This run uses the ASAP7 PDK with modified .lib files. The gates' delay, capacitance and power values were changed, so the results differ from those of the original ASAP7. The other PDK files (.lef, .gds, wire RC) are unchanged.

**config.mk**
```make
export PLATFORM = asap7
export DESIGN_NAME = axi_dma_copy_master_flat
export DESIGN_NICKNAME = d
export VERILOG_FILES = /design/src/rtl/axi_dma_copy_master_if.sv /design/src/rtl/axi_dma_copy_master.sv /design/src/flat_wrapper.sv
export SDC_FILE = /design/constraint.sdc
export NUM_CORES = 1
export LEC_CHECK = 0
export BUFFER_PORTS_ARGS = -buffer_cell BUFx2_ASAP7_75t_R
export CAP_MARGIN = 10
export CORE_ASPECT_RATIO = 2
export CORE_MARGIN = 2
export CORE_UTILIZATION = 55
export CORNER = WC
export DETAILED_ROUTE_END_ITERATION = 8
export PLACE_DENSITY = 0.77
export SYNTH_ARGS = -nofsm -noshare
export SYNTH_HDL_FRONTEND = slang
export SYNTH_SLANG_ARGS = --single-unit
export WC_NLDM_LIB_FILES = /design/modified/asap7sc7p5t_AO_RVT_SS_nldm_211120.lib /design/modified/asap7sc7p5t_INVBUF_RVT_SS_nldm_220122.lib /design/modified/asap7sc7p5t_OA_RVT_SS_nldm_211120.lib /design/modified/asap7sc7p5t_SIMPLE_RVT_SS_nldm_211120.lib /design/modified/asap7sc7p5t_SEQ_RVT_SS_nldm_220123.lib
```
**constraint.sdc**
```tcl
# times in ps, capacitances in fF
create_clock -name ACLK -period 1347 [get_ports ACLK]
set_clock_uncertainty 10 [all_clocks]
set_input_delay 202.05 -clock ACLK [delete_from_list [all_inputs] [get_ports ACLK]]
set_output_delay 202.05 -clock ACLK [all_outputs]
set_load 2 [all_outputs]
```
**src/rtl/axi_dma_copy_master_if.sv**
```systemverilog
// AXI4 master-side channel bundle for the block-copy DMA initiator.
// The master modport is the DMA side; the slave modport is the interconnect/memory side.
`ifndef AXI_ID_BITS
`define AXI_ID_BITS 4
`endif
`ifndef AXI_ADDR_BITS
`define AXI_ADDR_BITS 32
`endif
`ifndef AXI_LEN_BITS
`define AXI_LEN_BITS 4
`endif
`ifndef AXI_DATA_BITS
`define AXI_DATA_BITS 32
`endif
`ifndef AXI_STRB_BITS
`define AXI_STRB_BITS 4
`endif

interface axi_dma_copy_master_if;
    logic [`AXI_ID_BITS-1:0]   ARID_M;
    logic [`AXI_ADDR_BITS-1:0] ARADDR_M;
    logic [`AXI_LEN_BITS-1:0]  ARLEN_M;
    logic [2:0]                ARSIZE_M;
    logic [1:0]                ARBURST_M;
    logic                      ARVALID_M;
    logic                      ARREADY_M;

    logic [`AXI_ID_BITS-1:0]   RID_M;
    logic [`AXI_DATA_BITS-1:0] RDATA_M;
    logic [1:0]                RRESP_M;
    logic                      RLAST_M;
    logic                      RVALID_M;
    logic                      RREADY_M;

    logic [`AXI_ID_BITS-1:0]   AWID_M;
    logic [`AXI_ADDR_BITS-1:0] AWADDR_M;
    logic [`AXI_LEN_BITS-1:0]  AWLEN_M;
    logic [2:0]                AWSIZE_M;
    logic [1:0]                AWBURST_M;
    logic                      AWVALID_M;
    logic                      AWREADY_M;

    logic [`AXI_DATA_BITS-1:0] WDATA_M;
    logic [`AXI_STRB_BITS-1:0] WSTRB_M;
    logic                      WLAST_M;
    logic                      WVALID_M;
    logic                      WREADY_M;

    logic [`AXI_ID_BITS-1:0]   BID_M;
    logic [1:0]                BRESP_M;
    logic                      BVALID_M;
    logic                      BREADY_M;

    modport master (
        output ARID_M, ARADDR_M, ARLEN_M, ARSIZE_M, ARBURST_M, ARVALID_M,
        input  ARREADY_M,
        input  RID_M, RDATA_M, RRESP_M, RLAST_M, RVALID_M,
        output RREADY_M,
        output AWID_M, AWADDR_M, AWLEN_M, AWSIZE_M, AWBURST_M, AWVALID_M,
        input  AWREADY_M,
        output WDATA_M, WSTRB_M, WLAST_M, WVALID_M,
        input  WREADY_M,
        input  BID_M, BRESP_M, BVALID_M,
        output BREADY_M
    );

    modport slave (
        input  ARID_M, ARADDR_M, ARLEN_M, ARSIZE_M, ARBURST_M, ARVALID_M,
        output ARREADY_M,
        output RID_M, RDATA_M, RRESP_M, RLAST_M, RVALID_M,
        input  RREADY_M,
        input  AWID_M, AWADDR_M, AWLEN_M, AWSIZE_M, AWBURST_M, AWVALID_M,
        output AWREADY_M,
        input  WDATA_M, WSTRB_M, WLAST_M, WVALID_M,
        output WREADY_M,
        output BID_M, BRESP_M, BVALID_M,
        input  BREADY_M
    );
endinterface

```
**src/rtl/axi_dma_copy_master.sv**
```systemverilog
// AXI4 block-copy initiator: reads up to MAX_BURST words per INCR burst into a
// local buffer, then writes them back out as one INCR burst to the destination.
`ifndef AXI_ID_BITS
`define AXI_ID_BITS 4
`endif
`ifndef AXI_ADDR_BITS
`define AXI_ADDR_BITS 32
`endif
`ifndef AXI_LEN_BITS
`define AXI_LEN_BITS 4
`endif
`ifndef AXI_DATA_BITS
`define AXI_DATA_BITS 32
`endif
`ifndef AXI_STRB_BITS
`define AXI_STRB_BITS 4
`endif

module axi_dma_copy_master #(
    parameter logic [`AXI_ID_BITS-1:0] ID = '0,
    parameter int MAX_BURST = 16
) (
    input  logic                      ACLK,
    input  logic                      ARESETn,
    input  logic                      start,
    input  logic [`AXI_ADDR_BITS-1:0] src_addr,
    input  logic [`AXI_ADDR_BITS-1:0] dst_addr,
    input  logic [15:0]               len_words,
    output logic                      busy,
    output logic                      done,
    output logic                      error,
    axi_dma_copy_master_if.master     m
);
    localparam int AW = `AXI_ADDR_BITS;
    localparam int LW = `AXI_LEN_BITS;
    localparam int DW = `AXI_DATA_BITS;
    localparam int BW = LW + 1;
    localparam int IW = (MAX_BURST > 1) ? $clog2(MAX_BURST) : 1;

    typedef enum logic [2:0] {IDLE, RD_ADDR, RD_DATA, WR_ADDR, WR_DATA, WR_RESP, DONE} state_t;
    state_t state_q, state_d;

    logic [AW-1:0] src_q, dst_q;
    logic [15:0]   rem_q;
    logic [IW-1:0] beat_q;
    logic          gap_q, rd_err_q, error_q;
    logic [DW-1:0] buf_q [2**IW];

    logic [BW-1:0] beats, beats_m1;
    logic          last_beat, ar_hs, r_hs, aw_hs, w_hs, b_hs, r_bad;
    logic          unused_bits;

    assign beats     = (rem_q >= 16'(MAX_BURST)) ? BW'(MAX_BURST) : rem_q[BW-1:0];
    assign beats_m1  = beats - BW'(1);
    assign last_beat = ({{(BW-IW){1'b0}}, beat_q} == beats_m1);

    assign ar_hs = m.ARVALID_M & m.ARREADY_M;
    assign r_hs  = m.RVALID_M  & m.RREADY_M;
    assign aw_hs = m.AWVALID_M & m.AWREADY_M;
    assign w_hs  = m.WVALID_M  & m.WREADY_M;
    assign b_hs  = m.BVALID_M  & m.BREADY_M;
    assign r_bad = (m.RRESP_M != 2'b00) || (m.RLAST_M != last_beat);

    assign unused_bits = ^{m.RID_M, m.BID_M, src_addr[1:0], dst_addr[1:0]};

    // Payloads are zeroed whenever their VALID is low so reset leaves the bus quiet.
    assign m.ARID_M    = ID;
    assign m.ARSIZE_M  = 3'b010;
    assign m.ARBURST_M = 2'b01;
    assign m.ARVALID_M = (state_q == RD_ADDR);
    assign m.ARADDR_M  = m.ARVALID_M ? src_q : '0;
    assign m.ARLEN_M   = m.ARVALID_M ? beats_m1[LW-1:0] : '0;
    assign m.RREADY_M  = (state_q == RD_DATA);

    assign m.AWID_M    = ID;
    assign m.AWSIZE_M  = 3'b010;
    assign m.AWBURST_M = 2'b01;
    assign m.AWVALID_M = (state_q == WR_ADDR) && !gap_q;
    assign m.AWADDR_M  = m.AWVALID_M ? dst_q : '0;
    assign m.AWLEN_M   = m.AWVALID_M ? beats_m1[LW-1:0] : '0;

    assign m.WVALID_M  = (state_q == WR_DATA) && !gap_q;
    assign m.WDATA_M   = m.WVALID_M ? buf_q[beat_q] : '0;
    assign m.WSTRB_M   = m.WVALID_M ? '1 : '0;
    assign m.WLAST_M   = m.WVALID_M && last_beat;
    assign m.BREADY_M  = (state_q == WR_RESP);

    assign busy  = (state_q != IDLE) && (state_q != DONE);
    assign done  = (state_q == DONE);
    assign error = error_q;

    always_comb begin
        state_d = state_q;
        unique case (state_q)
            IDLE:    if (start) state_d = (len_words == '0) ? DONE : RD_ADDR;
            RD_ADDR: if (ar_hs) state_d = RD_DATA;
            RD_DATA: if (r_hs && last_beat) state_d = (rd_err_q || r_bad) ? DONE : WR_ADDR;
            WR_ADDR: if (aw_hs) state_d = WR_DATA;
            WR_DATA: if (w_hs && last_beat) state_d = WR_RESP;
            WR_RESP: if (b_hs) state_d = ((m.BRESP_M != 2'b00) || (rem_q == 16'(beats))) ? DONE : RD_ADDR;
            DONE:    state_d = IDLE;
            default: state_d = IDLE;
        endcase
    end

    always_ff @(posedge ACLK or negedge ARESETn) begin
        if (!ARESETn) begin
            state_q  <= IDLE;
            src_q    <= '0;
            dst_q    <= '0;
            rem_q    <= '0;
            beat_q   <= '0;
            gap_q    <= 1'b0;
            rd_err_q <= 1'b0;
            error_q  <= 1'b0;
        end else begin
            state_q <= state_d;
            // One dead cycle on entry to WR_ADDR and WR_DATA keeps the bubble the slaves expect.
            gap_q   <= (state_d != state_q) && ((state_d == WR_ADDR) || (state_d == WR_DATA));
            if (state_q == IDLE && start) begin
                src_q   <= {src_addr[AW-1:2], 2'b00};
                dst_q   <= {dst_addr[AW-1:2], 2'b00};
                rem_q   <= len_words;
                error_q <= 1'b0;
            end
            if (ar_hs) begin
                beat_q   <= '0;
                rd_err_q <= 1'b0;
            end
            if (r_hs) begin
                beat_q <= beat_q + IW'(1);
                if (r_bad) begin
                    rd_err_q <= 1'b1;
                    error_q  <= 1'b1;
                end
            end
            if (aw_hs) beat_q <= '0;
            if (w_hs)  beat_q <= beat_q + IW'(1);
            if (b_hs) begin
                if (m.BRESP_M != 2'b00) begin
                    error_q <= 1'b1;
                end else begin
                    src_q <= src_q + AW'({beats, 2'b00});
                    dst_q <= dst_q + AW'({beats, 2'b00});
                    rem_q <= rem_q - 16'(beats);
                end
            end
        end
    end

    always_ff @(posedge ACLK) begin
        if (r_hs) buf_q[beat_q] <= m.RDATA_M;
    end
endmodule
```
**src/flat_wrapper.sv**
```systemverilog
// flat-port wrapper written by rule: the top's interface ports become plain ports
module axi_dma_copy_master_flat 
#(
    parameter logic [`AXI_ID_BITS-1:0] ID = '0,
    parameter int MAX_BURST = 16
)
  (ACLK, ARESETn, start, src_addr, dst_addr, len_words, busy, done, error, m_ARID_M, m_ARADDR_M, m_ARLEN_M, m_ARSIZE_M, m_ARBURST_M, m_ARVALID_M, m_ARREADY_M, m_RID_M, m_RDATA_M, m_RRESP_M, m_RLAST_M, m_RVALID_M, m_RREADY_M, m_AWID_M, m_AWADDR_M, m_AWLEN_M, m_AWSIZE_M, m_AWBURST_M, m_AWVALID_M, m_AWREADY_M, m_WDATA_M, m_WSTRB_M, m_WLAST_M, m_WVALID_M, m_WREADY_M, m_BID_M, m_BRESP_M, m_BVALID_M, m_BREADY_M);
  axi_dma_copy_master_if m_i ();
  input  logic ACLK;
  input  logic ARESETn;
  input  logic start;
  input  logic [`AXI_ADDR_BITS-1:0] src_addr;
  input  logic [`AXI_ADDR_BITS-1:0] dst_addr;
  input  logic [15:0] len_words;
  output logic busy;
  output logic done;
  output logic error;
  output wire logic [$bits(m_i.ARID_M)-1:0] m_ARID_M;
  output wire logic [$bits(m_i.ARADDR_M)-1:0] m_ARADDR_M;
  output wire logic [$bits(m_i.ARLEN_M)-1:0] m_ARLEN_M;
  output wire logic [$bits(m_i.ARSIZE_M)-1:0] m_ARSIZE_M;
  output wire logic [$bits(m_i.ARBURST_M)-1:0] m_ARBURST_M;
  output wire logic [$bits(m_i.ARVALID_M)-1:0] m_ARVALID_M;
  input wire logic [$bits(m_i.ARREADY_M)-1:0] m_ARREADY_M;
  input wire logic [$bits(m_i.RID_M)-1:0] m_RID_M;
  input wire logic [$bits(m_i.RDATA_M)-1:0] m_RDATA_M;
  input wire logic [$bits(m_i.RRESP_M)-1:0] m_RRESP_M;
  input wire logic [$bits(m_i.RLAST_M)-1:0] m_RLAST_M;
  input wire logic [$bits(m_i.RVALID_M)-1:0] m_RVALID_M;
  output wire logic [$bits(m_i.RREADY_M)-1:0] m_RREADY_M;
  output wire logic [$bits(m_i.AWID_M)-1:0] m_AWID_M;
  output wire logic [$bits(m_i.AWADDR_M)-1:0] m_AWADDR_M;
  output wire logic [$bits(m_i.AWLEN_M)-1:0] m_AWLEN_M;
  output wire logic [$bits(m_i.AWSIZE_M)-1:0] m_AWSIZE_M;
  output wire logic [$bits(m_i.AWBURST_M)-1:0] m_AWBURST_M;
  output wire logic [$bits(m_i.AWVALID_M)-1:0] m_AWVALID_M;
  input wire logic [$bits(m_i.AWREADY_M)-1:0] m_AWREADY_M;
  output wire logic [$bits(m_i.WDATA_M)-1:0] m_WDATA_M;
  output wire logic [$bits(m_i.WSTRB_M)-1:0] m_WSTRB_M;
  output wire logic [$bits(m_i.WLAST_M)-1:0] m_WLAST_M;
  output wire logic [$bits(m_i.WVALID_M)-1:0] m_WVALID_M;
  input wire logic [$bits(m_i.WREADY_M)-1:0] m_WREADY_M;
  input wire logic [$bits(m_i.BID_M)-1:0] m_BID_M;
  input wire logic [$bits(m_i.BRESP_M)-1:0] m_BRESP_M;
  input wire logic [$bits(m_i.BVALID_M)-1:0] m_BVALID_M;
  output wire logic [$bits(m_i.BREADY_M)-1:0] m_BREADY_M;
  assign m_ARID_M = m_i.ARID_M;
  assign m_ARADDR_M = m_i.ARADDR_M;
  assign m_ARLEN_M = m_i.ARLEN_M;
  assign m_ARSIZE_M = m_i.ARSIZE_M;
  assign m_ARBURST_M = m_i.ARBURST_M;
  assign m_ARVALID_M = m_i.ARVALID_M;
  assign m_i.ARREADY_M = m_ARREADY_M;
  assign m_i.RID_M = m_RID_M;
  assign m_i.RDATA_M = m_RDATA_M;
  assign m_i.RRESP_M = m_RRESP_M;
  assign m_i.RLAST_M = m_RLAST_M;
  assign m_i.RVALID_M = m_RVALID_M;
  assign m_RREADY_M = m_i.RREADY_M;
  assign m_AWID_M = m_i.AWID_M;
  assign m_AWADDR_M = m_i.AWADDR_M;
  assign m_AWLEN_M = m_i.AWLEN_M;
  assign m_AWSIZE_M = m_i.AWSIZE_M;
  assign m_AWBURST_M = m_i.AWBURST_M;
  assign m_AWVALID_M = m_i.AWVALID_M;
  assign m_i.AWREADY_M = m_AWREADY_M;
  assign m_WDATA_M = m_i.WDATA_M;
  assign m_WSTRB_M = m_i.WSTRB_M;
  assign m_WLAST_M = m_i.WLAST_M;
  assign m_WVALID_M = m_i.WVALID_M;
  assign m_i.WREADY_M = m_WREADY_M;
  assign m_i.BID_M = m_BID_M;
  assign m_i.BRESP_M = m_BRESP_M;
  assign m_i.BVALID_M = m_BVALID_M;
  assign m_BREADY_M = m_i.BREADY_M;
  axi_dma_copy_master #(.ID(ID), .MAX_BURST(MAX_BURST)) u_core (.ACLK(ACLK), .ARESETn(ARESETn), .start(start), .src_addr(src_addr), .dst_addr(dst_addr), .len_words(len_words), .busy(busy), .done(done), .error(error), .m(m_i));
endmodule
```
**asap7_excerpts/config.mk**
```make
# From asap7/config.mk (excerpt)
# The design's config.mk overrides what is set with ?=.
export DONT_USE_CELLS          = *x1p*_ASAP7* *xp*_ASAP7*
export DONT_USE_CELLS          += SDF* ICG*
export IO_PLACER_H             ?= M4
export IO_PLACER_V             ?= M5
export MIN_ROUTING_LAYER       ?= M2
export MIN_CLK_ROUTING_LAYER   ?= M4
export MAX_ROUTING_LAYER       ?= M7
```
**asap7_excerpts/tech.lef**
```lef
# From asap7/lef/asap7_tech_1x_201209.lef (excerpt)
LAYER M2
  TYPE ROUTING ;
  DIRECTION HORIZONTAL ;
  WIDTH 0.018 ;
  PITCH 0.045 0.036 ;
END M2
LAYER M3
  TYPE ROUTING ;
  DIRECTION VERTICAL ;
  PITCH 0.036 ;
  WIDTH 0.018 ;
END M3
LAYER M4
  TYPE ROUTING ;
  DIRECTION HORIZONTAL ;
  PITCH 0.048 ;
  WIDTH 0.024 ;
END M4
LAYER M5
  TYPE ROUTING ;
  DIRECTION VERTICAL ;
  PITCH 0.048 ;
  WIDTH 0.024 ;
END M5
LAYER M6
  TYPE ROUTING ;
  DIRECTION HORIZONTAL ;
  PITCH 0.064 ;
  WIDTH 0.032 ;
END M6
LAYER M7
  TYPE ROUTING ;
  DIRECTION VERTICAL ;
  PITCH 0.064 ;
  WIDTH 0.032 ;
  TYPE ROUTING ;
  DIRECTION VERTICAL ;
END M7
# From asap7/lef/asap7sc7p5t_28_R_1x_220121a.lef (excerpt)
SITE asap7sc7p5t
  CLASS CORE ;
  SIZE 0.054 BY 0.270 ;
END asap7sc7p5t
```
**asap7_excerpts/setRC.tcl**
```tcl
# From asap7/setRC.tcl (excerpt)
# Resistance in kohm and capacitance in fF, per um of wire. Final timing uses extracted values instead.
set_layer_rc -layer M2 -resistance 4.62311E-02 -capacitance 1.84542E-01
set_layer_rc -layer M3 -resistance 3.63251E-02 -capacitance 1.53955E-01
set_layer_rc -layer M4 -resistance 2.03083E-02 -capacitance 1.89434E-01
set_layer_rc -layer M5 -resistance 1.93005E-02 -capacitance 1.71593E-01
set_layer_rc -layer M6 -resistance 1.18619E-02 -capacitance 1.76146E-01
set_layer_rc -layer M7 -resistance 1.25311E-02 -capacitance 1.47030E-01
set_wire_rc -signal -resistance 3.23151E-02 -capacitance 1.73323E-01
set_wire_rc -clock -resistance 5.13971E-02 -capacitance 1.44549E-01
```
**asap7_excerpts/modified/cells.lib**
```liberty
/* modified .lib (not the original values) */
/* Excerpt of the modified library that the flow read. Cells: for some kinds of gate, the type with
   the most instances after synthesis. It also covers part of the worst setup path after layout.
   Some of that path's arcs have their delay table, with only the index points near the path's slews
   and loads. Further tables are examples, with their first few index points only. Units and nominal
   conditions, the same in each file, are given once. Everything else is left out. */
/* /design/modified/asap7sc7p5t_AO_RVT_SS_nldm_211120.lib (modified) */
library (asap7sc7p5t_AO_RVT_SS_nldm_211120) {
  delay_model : table_lookup;
  capacitive_load_unit (1,ff);
  leakage_power_unit : "1pW";
  time_unit : "1ps";
  voltage_unit : "1V";
  nom_voltage : 0.63;
  lu_table_template (delay_template_7x7_x1) {
    variable_1 : input_net_transition;
    variable_2 : total_output_net_capacitance;
  }
  power_lut_template (power_template_7x7_x1) {
    variable_1 : input_transition_time;
    variable_2 : total_output_net_capacitance;
  }
  cell (AO21x1_ASAP7_75t_R) {
    area : 0.08748;
    leakage_power () {
      value : 749.918;
    }
    pin (Y) {
      direction : output;
      function : "(A1 * A2) + (B)";
      max_capacitance : 46.08;
      timing () {
        related_pin : "A1";
        timing_sense : positive_unate;
        timing_type : combinational;
        cell_rise (delay_template_7x7_x1) {
          index_1 ("5, 10");
          index_2 ("0.72, 1.44, 2.88");
          values ( \
            "28.9459, 35.1054, 46.4535", \
            "30.4271, 36.5903, 47.9368" \
          );
        }
      }
      internal_power () {
        related_pin : "B";
        when : "(!A1 * !A2)";
        rise_power (power_template_7x7_x1) {
          index_1 ("5, 10");
          index_2 ("0.72, 1.44");
          values ( \
            "0.0627512, 0.0648098", \
            "0.0609335, 0.0630717" \
          );
        }
      }
    }
    pin (A1) {
      direction : input;
      capacitance : 0.560812;
    }
    pin (A2) {
      direction : input;
      capacitance : 0.575795;
    }
    pin (B) {
      direction : input;
      capacitance : 0.576764;
    }
  }
}
/* /design/modified/asap7sc7p5t_INVBUF_RVT_SS_nldm_220122.lib (modified) */
library (asap7sc7p5t_INVBUF_RVT_SS_nldm_211120) {
  lu_table_template (delay_template_7x7_x1) {
    variable_1 : input_net_transition;
    variable_2 : total_output_net_capacitance;
  }
  cell (BUFx2_ASAP7_75t_R) {
    area : 0.0729;
    leakage_power () {
      value : 1206.98;
    }
    pin (Y) {
      direction : output;
      function : "A";
      max_capacitance : 92.16;
      timing () {
        related_pin : "A";
        timing_sense : positive_unate;
        timing_type : combinational;
        cell_rise (delay_template_7x7_x1) {
          index_1 ("20, 40");
          index_2 ("23.04, 46.08");
          values ( \
            "87.462, 151.673", \
            "93.3432, 157.567" \
          );
        }
      }
    }
    pin (A) {
      direction : input;
      capacitance : 0.54702;
    }
  }
  cell (INVx1_ASAP7_75t_R) {
    area : 0.04374;
    leakage_power () {
      value : 622.299;
    }
    pin (Y) {
      direction : output;
      function : "!A";
      max_capacitance : 46.08;
    }
    pin (A) {
      direction : input;
      capacitance : 0.769759;
    }
  }
  cell (INVx4_ASAP7_75t_R) {
    area : 0.08748;
    pin (Y) {
      direction : output;
      function : "!A";
      max_capacitance : 184.32;
      timing () {
        related_pin : "A";
        timing_sense : negative_unate;
        timing_type : combinational;
        cell_fall (delay_template_7x7_x1) {
          index_1 ("80, 160, 320");
          index_2 ("23.04, 46.08");
          values ( \
            "60.9618, 89.1489", \
            "84.2743, 119.596", \
            "115.935, 165.69" \
          );
        }
      }
    }
    pin (A) {
      direction : input;
      capacitance : 2.88735;
    }
  }
}
/* /design/modified/asap7sc7p5t_OA_RVT_SS_nldm_211120.lib (modified) */
library (asap7sc7p5t_OA_RVT_SS_nldm_211120) {
  lu_table_template (delay_template_7x7_x1) {
    variable_1 : input_net_transition;
    variable_2 : total_output_net_capacitance;
  }
  cell (OA211x2_ASAP7_75t_R) {
    area : 0.11664;
    leakage_power () {
      value : 1795.78;
    }
    pin (Y) {
      direction : output;
      function : "(A1 * B * C) + (A2 * B * C)";
      max_capacitance : 92.16;
    }
    pin (A1) {
      direction : input;
      capacitance : 0.488719;
    }
    pin (A2) {
      direction : input;
      capacitance : 0.519915;
    }
    pin (B) {
      direction : input;
      capacitance : 0.394137;
    }
    pin (C) {
      direction : input;
      capacitance : 0.405168;
    }
  }
  cell (OA21x2_ASAP7_75t_R) {
    area : 0.10206;
    pin (Y) {
      direction : output;
      function : "(A1 * B) + (A2 * B)";
      max_capacitance : 92.16;
      timing () {
        related_pin : "A2";
        timing_sense : positive_unate;
        timing_type : combinational;
        cell_fall (delay_template_7x7_x1) {
          index_1 ("10, 20, 40");
          index_2 ("1.44, 2.88");
          values ( \
            "34.8857, 39.8093", \
            "37.4299, 42.3582", \
            "43.1978, 48.1013" \
          );
        }
      }
    }
    pin (A1) {
      direction : input;
      capacitance : 0.554045;
    }
    pin (A2) {
      direction : input;
      capacitance : 0.586358;
    }
    pin (B) {
      direction : input;
      capacitance : 0.574137;
    }
  }
}
/* /design/modified/asap7sc7p5t_SIMPLE_RVT_SS_nldm_211120.lib (modified) */
library (asap7sc7p5t_SIMPLE_RVT_SS_nldm_211120) {
  lu_table_template (delay_template_7x7_x1) {
    variable_1 : input_net_transition;
    variable_2 : total_output_net_capacitance;
  }
  power_lut_template (power_template_7x7_x1) {
    variable_1 : input_transition_time;
    variable_2 : total_output_net_capacitance;
  }
  cell (AND3x1_ASAP7_75t_R) {
    area : 0.08748;
    leakage_power () {
      value : 663.432;
    }
    pin (Y) {
      direction : output;
      function : "(A * B * C)";
      max_capacitance : 46.08;
      timing () {
        related_pin : "C";
        timing_sense : positive_unate;
        timing_type : combinational;
        cell_fall (delay_template_7x7_x1) {
          index_1 ("10, 20, 40");
          index_2 ("0.72, 1.44");
          values ( \
            "28.4594, 33.3021", \
            "32.7938, 37.6293", \
            "40.5628, 45.4352" \
          );
        }
      }
    }
    pin (A) {
      direction : input;
      capacitance : 0.570615;
    }
    pin (B) {
      direction : input;
      capacitance : 0.531578;
    }
    pin (C) {
      direction : input;
      capacitance : 0.530757;
    }
  }
  cell (FAx1_ASAP7_75t_R) {
    area : 0.20412;
    leakage_power () {
      value : 2011.85;
    }
    pin (CON) {
      direction : output;
      function : "(!A * !B) + (!A * !CI) + (!B * !CI)";
      max_capacitance : 46.08;
      timing () {
        related_pin : "A";
        timing_sense : negative_unate;
        timing_type : combinational;
        cell_rise (delay_template_7x7_x1) {
          index_1 ("5, 10, 20");
          index_2 ("0.72, 1.44, 2.88");
          values ( \
            "27.2827, 36.0106, 53.32", \
            "28.8763, 37.631, 54.9818", \
            "31.6913, 40.4772, 57.8117" \
          );
        }
      }
    }
    pin (SN) {
      direction : output;
      function : "(A * B * !CI) + (A * !B * CI) + (!A * B * CI) + (!A * !B * !CI)";
      max_capacitance : 46.08;
    }
    pin (A) {
      direction : input;
      capacitance : 1.63098;
    }
    pin (B) {
      direction : input;
      capacitance : 1.78458;
    }
    pin (CI) {
      direction : input;
      capacitance : 1.35422;
    }
  }
  cell (NAND2x1_ASAP7_75t_R) {
    area : 0.08748;
    leakage_power () {
      value : 642.537;
    }
    pin (Y) {
      direction : output;
      function : "(!A) + (!B)";
      max_capacitance : 46.08;
      timing () {
        related_pin : "A";
        timing_sense : negative_unate;
        timing_type : combinational;
        cell_rise (delay_template_7x7_x1) {
          index_1 ("5, 10, 20");
          index_2 ("0.72, 1.44");
          values ( \
            "10.7183, 14.1169", \
            "11.8956, 15.3234", \
            "14.4288, 17.8358" \
          );
        }
      }
    }
    pin (A) {
      direction : input;
      capacitance : 0.91565;
    }
    pin (B) {
      direction : input;
      capacitance : 0.9152;
    }
  }
  cell (NOR2x1_ASAP7_75t_R) {
    area : 0.08748;
    leakage_power () {
      value : 1230.8;
    }
    pin (Y) {
      direction : output;
      function : "(!A * !B)";
      max_capacitance : 46.08;
      timing () {
        related_pin : "A";
        timing_sense : negative_unate;
        timing_type : combinational;
        cell_rise (delay_template_7x7_x1) {
          index_1 ("5, 10");
          index_2 ("0.72, 1.44, 2.88");
          values ( \
            "15.897, 21.1981, 31.6846", \
            "17.7576, 23.098, 33.6276" \
          );
        }
      }
      internal_power () {
        related_pin : "B";
        rise_power (power_template_7x7_x1) {
          index_1 ("5, 10");
          index_2 ("0.72, 1.44");
          values ( \
            "0.179063, 0.181669", \
            "0.174262, 0.177388" \
          );
        }
      }
    }
    pin (A) {
      direction : input;
      capacitance : 0.977813;
    }
    pin (B) {
      direction : input;
      capacitance : 0.99388;
    }
  }
  cell (OR3x1_ASAP7_75t_R) {
    area : 0.08748;
    leakage_power () {
      value : 781.131;
    }
    pin (Y) {
      direction : output;
      function : "(A) + (B) + (C)";
      max_capacitance : 46.08;
      timing () {
        related_pin : "B";
        timing_sense : positive_unate;
        timing_type : combinational;
        cell_fall (delay_template_7x7_x1) {
          index_1 ("20, 40, 80");
          index_2 ("0.72, 1.44");
          values ( \
            "41.0575, 46.0255", \
            "44.9746, 49.9558", \
            "51.7234, 56.9047" \
          );
        }
      }
    }
    pin (A) {
      direction : input;
      capacitance : 0.719424;
    }
    pin (B) {
      direction : input;
      capacitance : 0.669283;
    }
    pin (C) {
      direction : input;
      capacitance : 0.669965;
    }
  }
  cell (TIEHIx1_ASAP7_75t_R) {
    area : 0.04374;
    leakage_power () {
      value : 0.722253;
    }
    pin (H) {
      direction : output;
      function : "1";
    }
  }
  cell (XNOR2x2_ASAP7_75t_R) {
    area : 0.16038;
    leakage_power () {
      value : 1771.18;
    }
    pin (Y) {
      direction : output;
      function : "(A * B) + (!A * !B)";
      max_capacitance : 92.16;
      timing () {
        related_pin : "A";
        timing_sense : positive_unate;
        timing_type : combinational;
        when : "B";
        cell_rise (delay_template_7x7_x1) {
          index_1 ("5, 10");
          index_2 ("1.44, 2.88, 5.76");
          values ( \
            "42.8604, 50.7704, 64.4373", \
            "44.6392, 52.5519, 66.2202" \
          );
        }
      }
    }
    pin (A) {
      direction : input;
      capacitance : 1.01948;
    }
    pin (B) {
      direction : input;
      capacitance : 0.970434;
    }
  }
}
/* /design/modified/asap7sc7p5t_SEQ_RVT_SS_nldm_220123.lib (modified) */
library (asap7sc7p5t_SEQ_RVT_SS_nldm_220123) {
  lu_table_template (delay_template_7x7) {
    variable_1 : input_net_transition;
    variable_2 : total_output_net_capacitance;
  }
  power_lut_template (passive_power_template_7x1) {
    variable_1 : input_transition_time;
  }
  cell (DFFASRHQNx1_ASAP7_75t_R) {
    area : 0.37908;
    pin (QN) {
      direction : output;
      function : "IQN";
      max_capacitance : 46.08;
      timing () {
        related_pin : "CLK";
        timing_sense : non_unate;
        timing_type : rising_edge;
        cell_rise (delay_template_7x7) {
          index_1 ("10, 20, 40, 80");
          index_2 ("0.72, 1.44");
          values ( \
            "99.6565, 110.164", \
            "104.453, 114.971", \
            "113.409, 123.9", \
            "127.469, 137.96" \
          );
        }
      }
    }
    pin (CLK) {
      direction : input;
      capacitance : 0.594555;
    }
    pin (D) {
      direction : input;
      capacitance : 0.723101;
    }
    pin (RESETN) {
      direction : input;
      capacitance : 0.964514;
    }
    pin (SETN) {
      direction : input;
      capacitance : 1.40618;
    }
    ff (IQN,IQNN) {
      clear : "!SETN";
      clocked_on : "CLK";
      next_state : "!D";
      preset : "!RESETN";
    }
  }
  cell (DFFHQNx1_ASAP7_75t_R) {
    area : 0.2916;
    leakage_power () {
      value : 1605.6;
    }
    pin (QN) {
      direction : output;
      function : "IQN";
      max_capacitance : 46.08;
    }
    pin (CLK) {
      direction : input;
      capacitance : 0.611894;
      internal_power () {
        when : "(!D * !QN)";
        fall_power (passive_power_template_7x1) {
          index_1 ("5, 10");
          values ( \
            "0.279807, 0.278503" \
          );
        }
      }
    }
    pin (D) {
      direction : input;
      capacitance : 0.718875;
    }
    ff (IQN,IQNN) {
      clocked_on : "CLK";
      next_state : "!D";
    }
  }
}
```
Results with the modified .lib:
Cells and area after synthesis, for the excerpt's cell types
- instances and area (library cell ; count ; area of all instances (um^2)):
    AO21x1 ; 591 ; 51.701
    NOR2x1 ; 565 ; 49.426
    DFFHQNx1 ; 512 ; 149.299
    INVx1 ; 350 ; 15.309
    BUFx2 ; 325 ; 23.692
    NAND2x1 ; 279 ; 24.407
    OA211x2 ; 269 ; 31.376
    OR3x1 ; 163 ; 14.259
    AND3x1 ; 113 ; 9.885
    DFFASRHQNx1 ; 90 ; 34.117
    OA21x2 ; 46 ; 4.695
    XNOR2x2 ; 11 ; 1.764
    FAx1 ; 2 ; 0.408
    TIEHIx1 ; 1 ; 0.044
    types not in the excerpt (28) ; 286 ; 32.426
    total ; 3603 ; 442.809

Cell delays on the worst setup path of the routed design
With extracted wires. A load is pins plus wire; the timer also models wire resistance, so a delay can differ from the table's value at that load.
- path type: flip-flop to output port
- launch clock arrival: 137.9 ps
- arcs (library cell ; timing arc ; edges ; wire delay to the input (ps) ; input slew (ps) ; output load (fF) ; arc delay (ps) ; output arrival (ps)):
    DFFASRHQNx1 ; CLK->QN ; rise->rise ; 0.0 ; 26.7 ; 0.62 ; 106.0 ; 243.9
    BUFx2 ; A->Y ; rise->rise ; 0.0 ; 35.7 ; 27.24 ; 98.2 ; 342.2
    INVx4 ; A->Y ; rise->fall ; 14.6 ; 190.8 ; 31.12 ; 101.3 ; 458.1
    BUFx5 ; A->Y ; fall->fall ; 4.2 ; 128.5 ; 62.66 ; 86.0 ; 548.3
    OA211x2 ; C->Y ; fall->fall ; 57.4 ; 216.1 ; 0.74 ; 110.7 ; 716.4
    OR3x1 ; B->Y ; fall->fall ; 0.1 ; 25.8 ; 1.07 ; 44.5 ; 761.0
    AND3x1 ; C->Y ; fall->fall ; 0.2 ; 23.5 ; 0.66 ; 33.7 ; 794.9
    OA21x2 ; A2->Y ; fall->fall ; 0.0 ; 20.1 ; 1.97 ; 39.1 ; 834.0
    BUFx2 ; A->Y ; fall->fall ; 0.5 ; 20.7 ; 2.21 ; 30.9 ; 865.5
- arrival: 865.7 ps
- required time: 1134.9 ps
- setup slack: 269.2 ps

Results with the modified .lib:
==> metrics.cfg <==
[clock_network]
cts_made_buffers = 31
clk_latency_ps = 138
postCtsSetupBuffers = 0
ctsHoldBuffers = 0
clockBufferDepth = 3
htree_levels = 1
cts_num_sinks = 602
path_clk_slew_ps = 30
cts_tree = built
cts_resized = 0
root_buffer = BUFx8

[timing]
max_freq_mhz = 928
setup_tns_ps = 0
finalMaxSlewViolations = 0
relSlewSlack_pct = 10.2
fin_crit_sh_pct = 80.0
finalCriticalPeriod_ps = 1078
rsz0062_at_grt = false
setup_viol = 0
setup_slack_ps = 269
finalHoldViolations = 0
worstMarginPinSlew_ps = 287

[final_layout]
design_area_um2 = 469
fillers = 4125
drive_above_1_share_pct = 20.5
final_cell_mix = AO21x1, NOR2x1, DFFHQNx1
final_nets = 3829
area.growth.synth_to_final_pct = 5.81
final_core_util_pct = 58.7
final_common_cell = AO21x1
multiInputGateArea_um2 = 220
seq_area_um2 = 183
diodes = 0

[floorplan]
rows = 148
initial_core_util_pct = 55.5
io_pins = 268
die_h_um = 44.1
die_area_mm2 = 0.00106
coreArea_um2 = 798
die_w_um = 24.1

[global_route]
top_usage_layer = M2
grt_pass1_wl_um = 14900
grt_use_m3_pct = 22.3
grt-ovfl-total = 0
grt_use_m4_pct = 3.07
use_m2_pct = 24.5
grt_usage_pct = 10.7
grt_pass1_vias = 27400
grt_max_degree = 128

[synth]
synth_area_um2 = 443
synth_cell_types = 42
avgSynthCellArea_um2 = 0.123
synth_seq_cells = 602
yosysSeqAreaShare_pct = 41.4
synthCells = 3603
yosysWarnings = 1
synth-async-reset-ratio_pct = 15.0
synth_flop_cell = DFFHQNx1

[place]
gp_congestion = 0.570
place_hpwl_um = 5900
portBuffers = 237
dpl_cell_area_um2 = 454
pre_cts_slack_ps = 387

[critical_path]
startpoint_type = flip-flop
reg2reg_slack_ps = 371
arrival_ps = 866
critical_path_class = flip-flop to primary output
critPathMostFrequentCell = BUFx2
worstPathRequired_ps = 1135
cp_num_buf_inv = 4
slowest_stage = OA211x2
crit_path_cell_trace = BUFx2, INVx4, BUFx5, OA211x2, OR3x1, AND3x1, OA21x2, BUFx2
cp_top_family = buffers and inverters
slowest_delay_ps = 111
worstPathMaxFanout = 89
endpoint_kind = primary output

[detailed_routing]
first_pass_iters = 4
via_per_inst = 7.72
wl_per_cell_um = 2.44
vias = 31000
initialDrtViolationCount = 820
route.detailed.drc = 0
ant_nets = 0
wl_um = 9820

[power_and_ir_drop]
p_leak_nw = 3250
ir_worst_vdd_mv = 1.27
power.density_mw_per_mm2 = 2960
report.power.total_mw = 1.39

[job]
max-cap-violations = 0

[status]
outcome = finished, final reports clean

[min_path]
hold_path_class = input pin to async pin

power breakdown:
group	total (mW)	internal (mW)	switching, mW
registers	0.455	0.361	0.0933
logic	0.616	0.276	0.337
clock network	0.317	0.135	0.182
total	1.39	0.772	0.612
final cells by class:
| cell class | instances | share of cell area, % |
|---|---|---|
| clock buffers | 46 | 2.75 |
| inverters | 350 | 3.29 |
| repair buffers | 281 | 4.66 |
| flip-flops and latches | 602 | 39.1 |
| well taps | 296 | 1.84 |
| tie cells | 108 | 1.01 |
| multi-input cells | 2320 | 46.9 |
| clock inverters | 12 | 0.377 |
per-stage QoR:
step                std cells  hold WS [ps]
floorplan                3709          89.2
global placement         3957          93.8
detailed placement       3957          96.3
CTS                      4015          47.8
global route             4015          44.3
finish                   4015          51.6
logic make-up after synthesis:
kind of cell	after synthesis	share of synthesized area, %
fa+ha+maj	4	0.151
other cells	2	0.0198
buf+inv	679	8.90
flops	602	41.4
xor+xnor	20	0.728
compound gates	1021	23.2
simple gates	1275	25.6
cells in the mapped netlist, types with 3 or more instances:
master	n	area share, %
XNOR2x2	11	0.40
AND3x1	113	2.2
OR3x1	163	3.2
OA211x2	269	7.1
XOR2x2	8	0.29
BUFx2	325	5.4
AO221x1	23	0.76
INVx1	350	3.5
AND4x1	27	0.62
AOI211x1	5	0.20
AO22x1	19	0.56
OR4x1	32	0.74
AND2x2	60	1.2
DFFASRHQNx1	90	7.7
NAND2x1	279	5.5
OAI21x1	17	0.45
OR5x1	5	0.13
OR2x2	19	0.38
AO32x1	29	0.76
AO21x1	591	12
AOI21x1	14	0.37
OA21x2	46	1.1
NOR3x1	3	0.11
DFFHQNx1	512	34
NOR2x1	565	11
NAND3x1	4	0.14
AND5x1	4	0.11
BUFx3	3	0.059
layer usage:
layer  vias up  wire (um)  part of all wire (%)
M7           -          0                     0
M6           0          0                     0
M5           0        227                   2.3
M4         199       1230                    13
M3        1989       4830                    49
M2       16700       3530                    36
M1       12100          -                     -
registers in the layout (all words and copies together) (netlist names):
register,count
u_core.beat_q,4
u_core.src_q,32
u_core.dst_q,32
u_core.rem_q,16
u_core.state_q,3
u_core.error,1
u_core.rd_err_q,1
u_core.gap_q,1
u_core.buf_q,512
path summary, 6_finish.rpt:
| kind | start | end | cells past startpoint |
|---|---|---|---|
| hold / removal | ARESETn | u_core.dst_q[30]$_DFF_PN0_ | 1 |
| setup reg to reg | u_core.rem_q[12]$_DFF_PN0_ | u_core.dst_q[30]$_DFF_PN0_ | 11 |
| min in group ACLK | src_addr[17] | u_core.src_q[17]$_DFF_PN0_ | 3 |
| hold reg to reg | u_core.rd_err_q$_DFF_PN0_ | u_core.rd_err_q$_DFF_PN0_ | 1 |
| max in group asynchronous | ARESETn | u_core.dst_q[1]$_DFFE_PN0P_ | 2 |
| setup / recovery | u_core.beat_q[0]$_DFFE_PN0P_ | m_WDATA_M[9] | 8 |
Power figures use the tool's default switching activity.
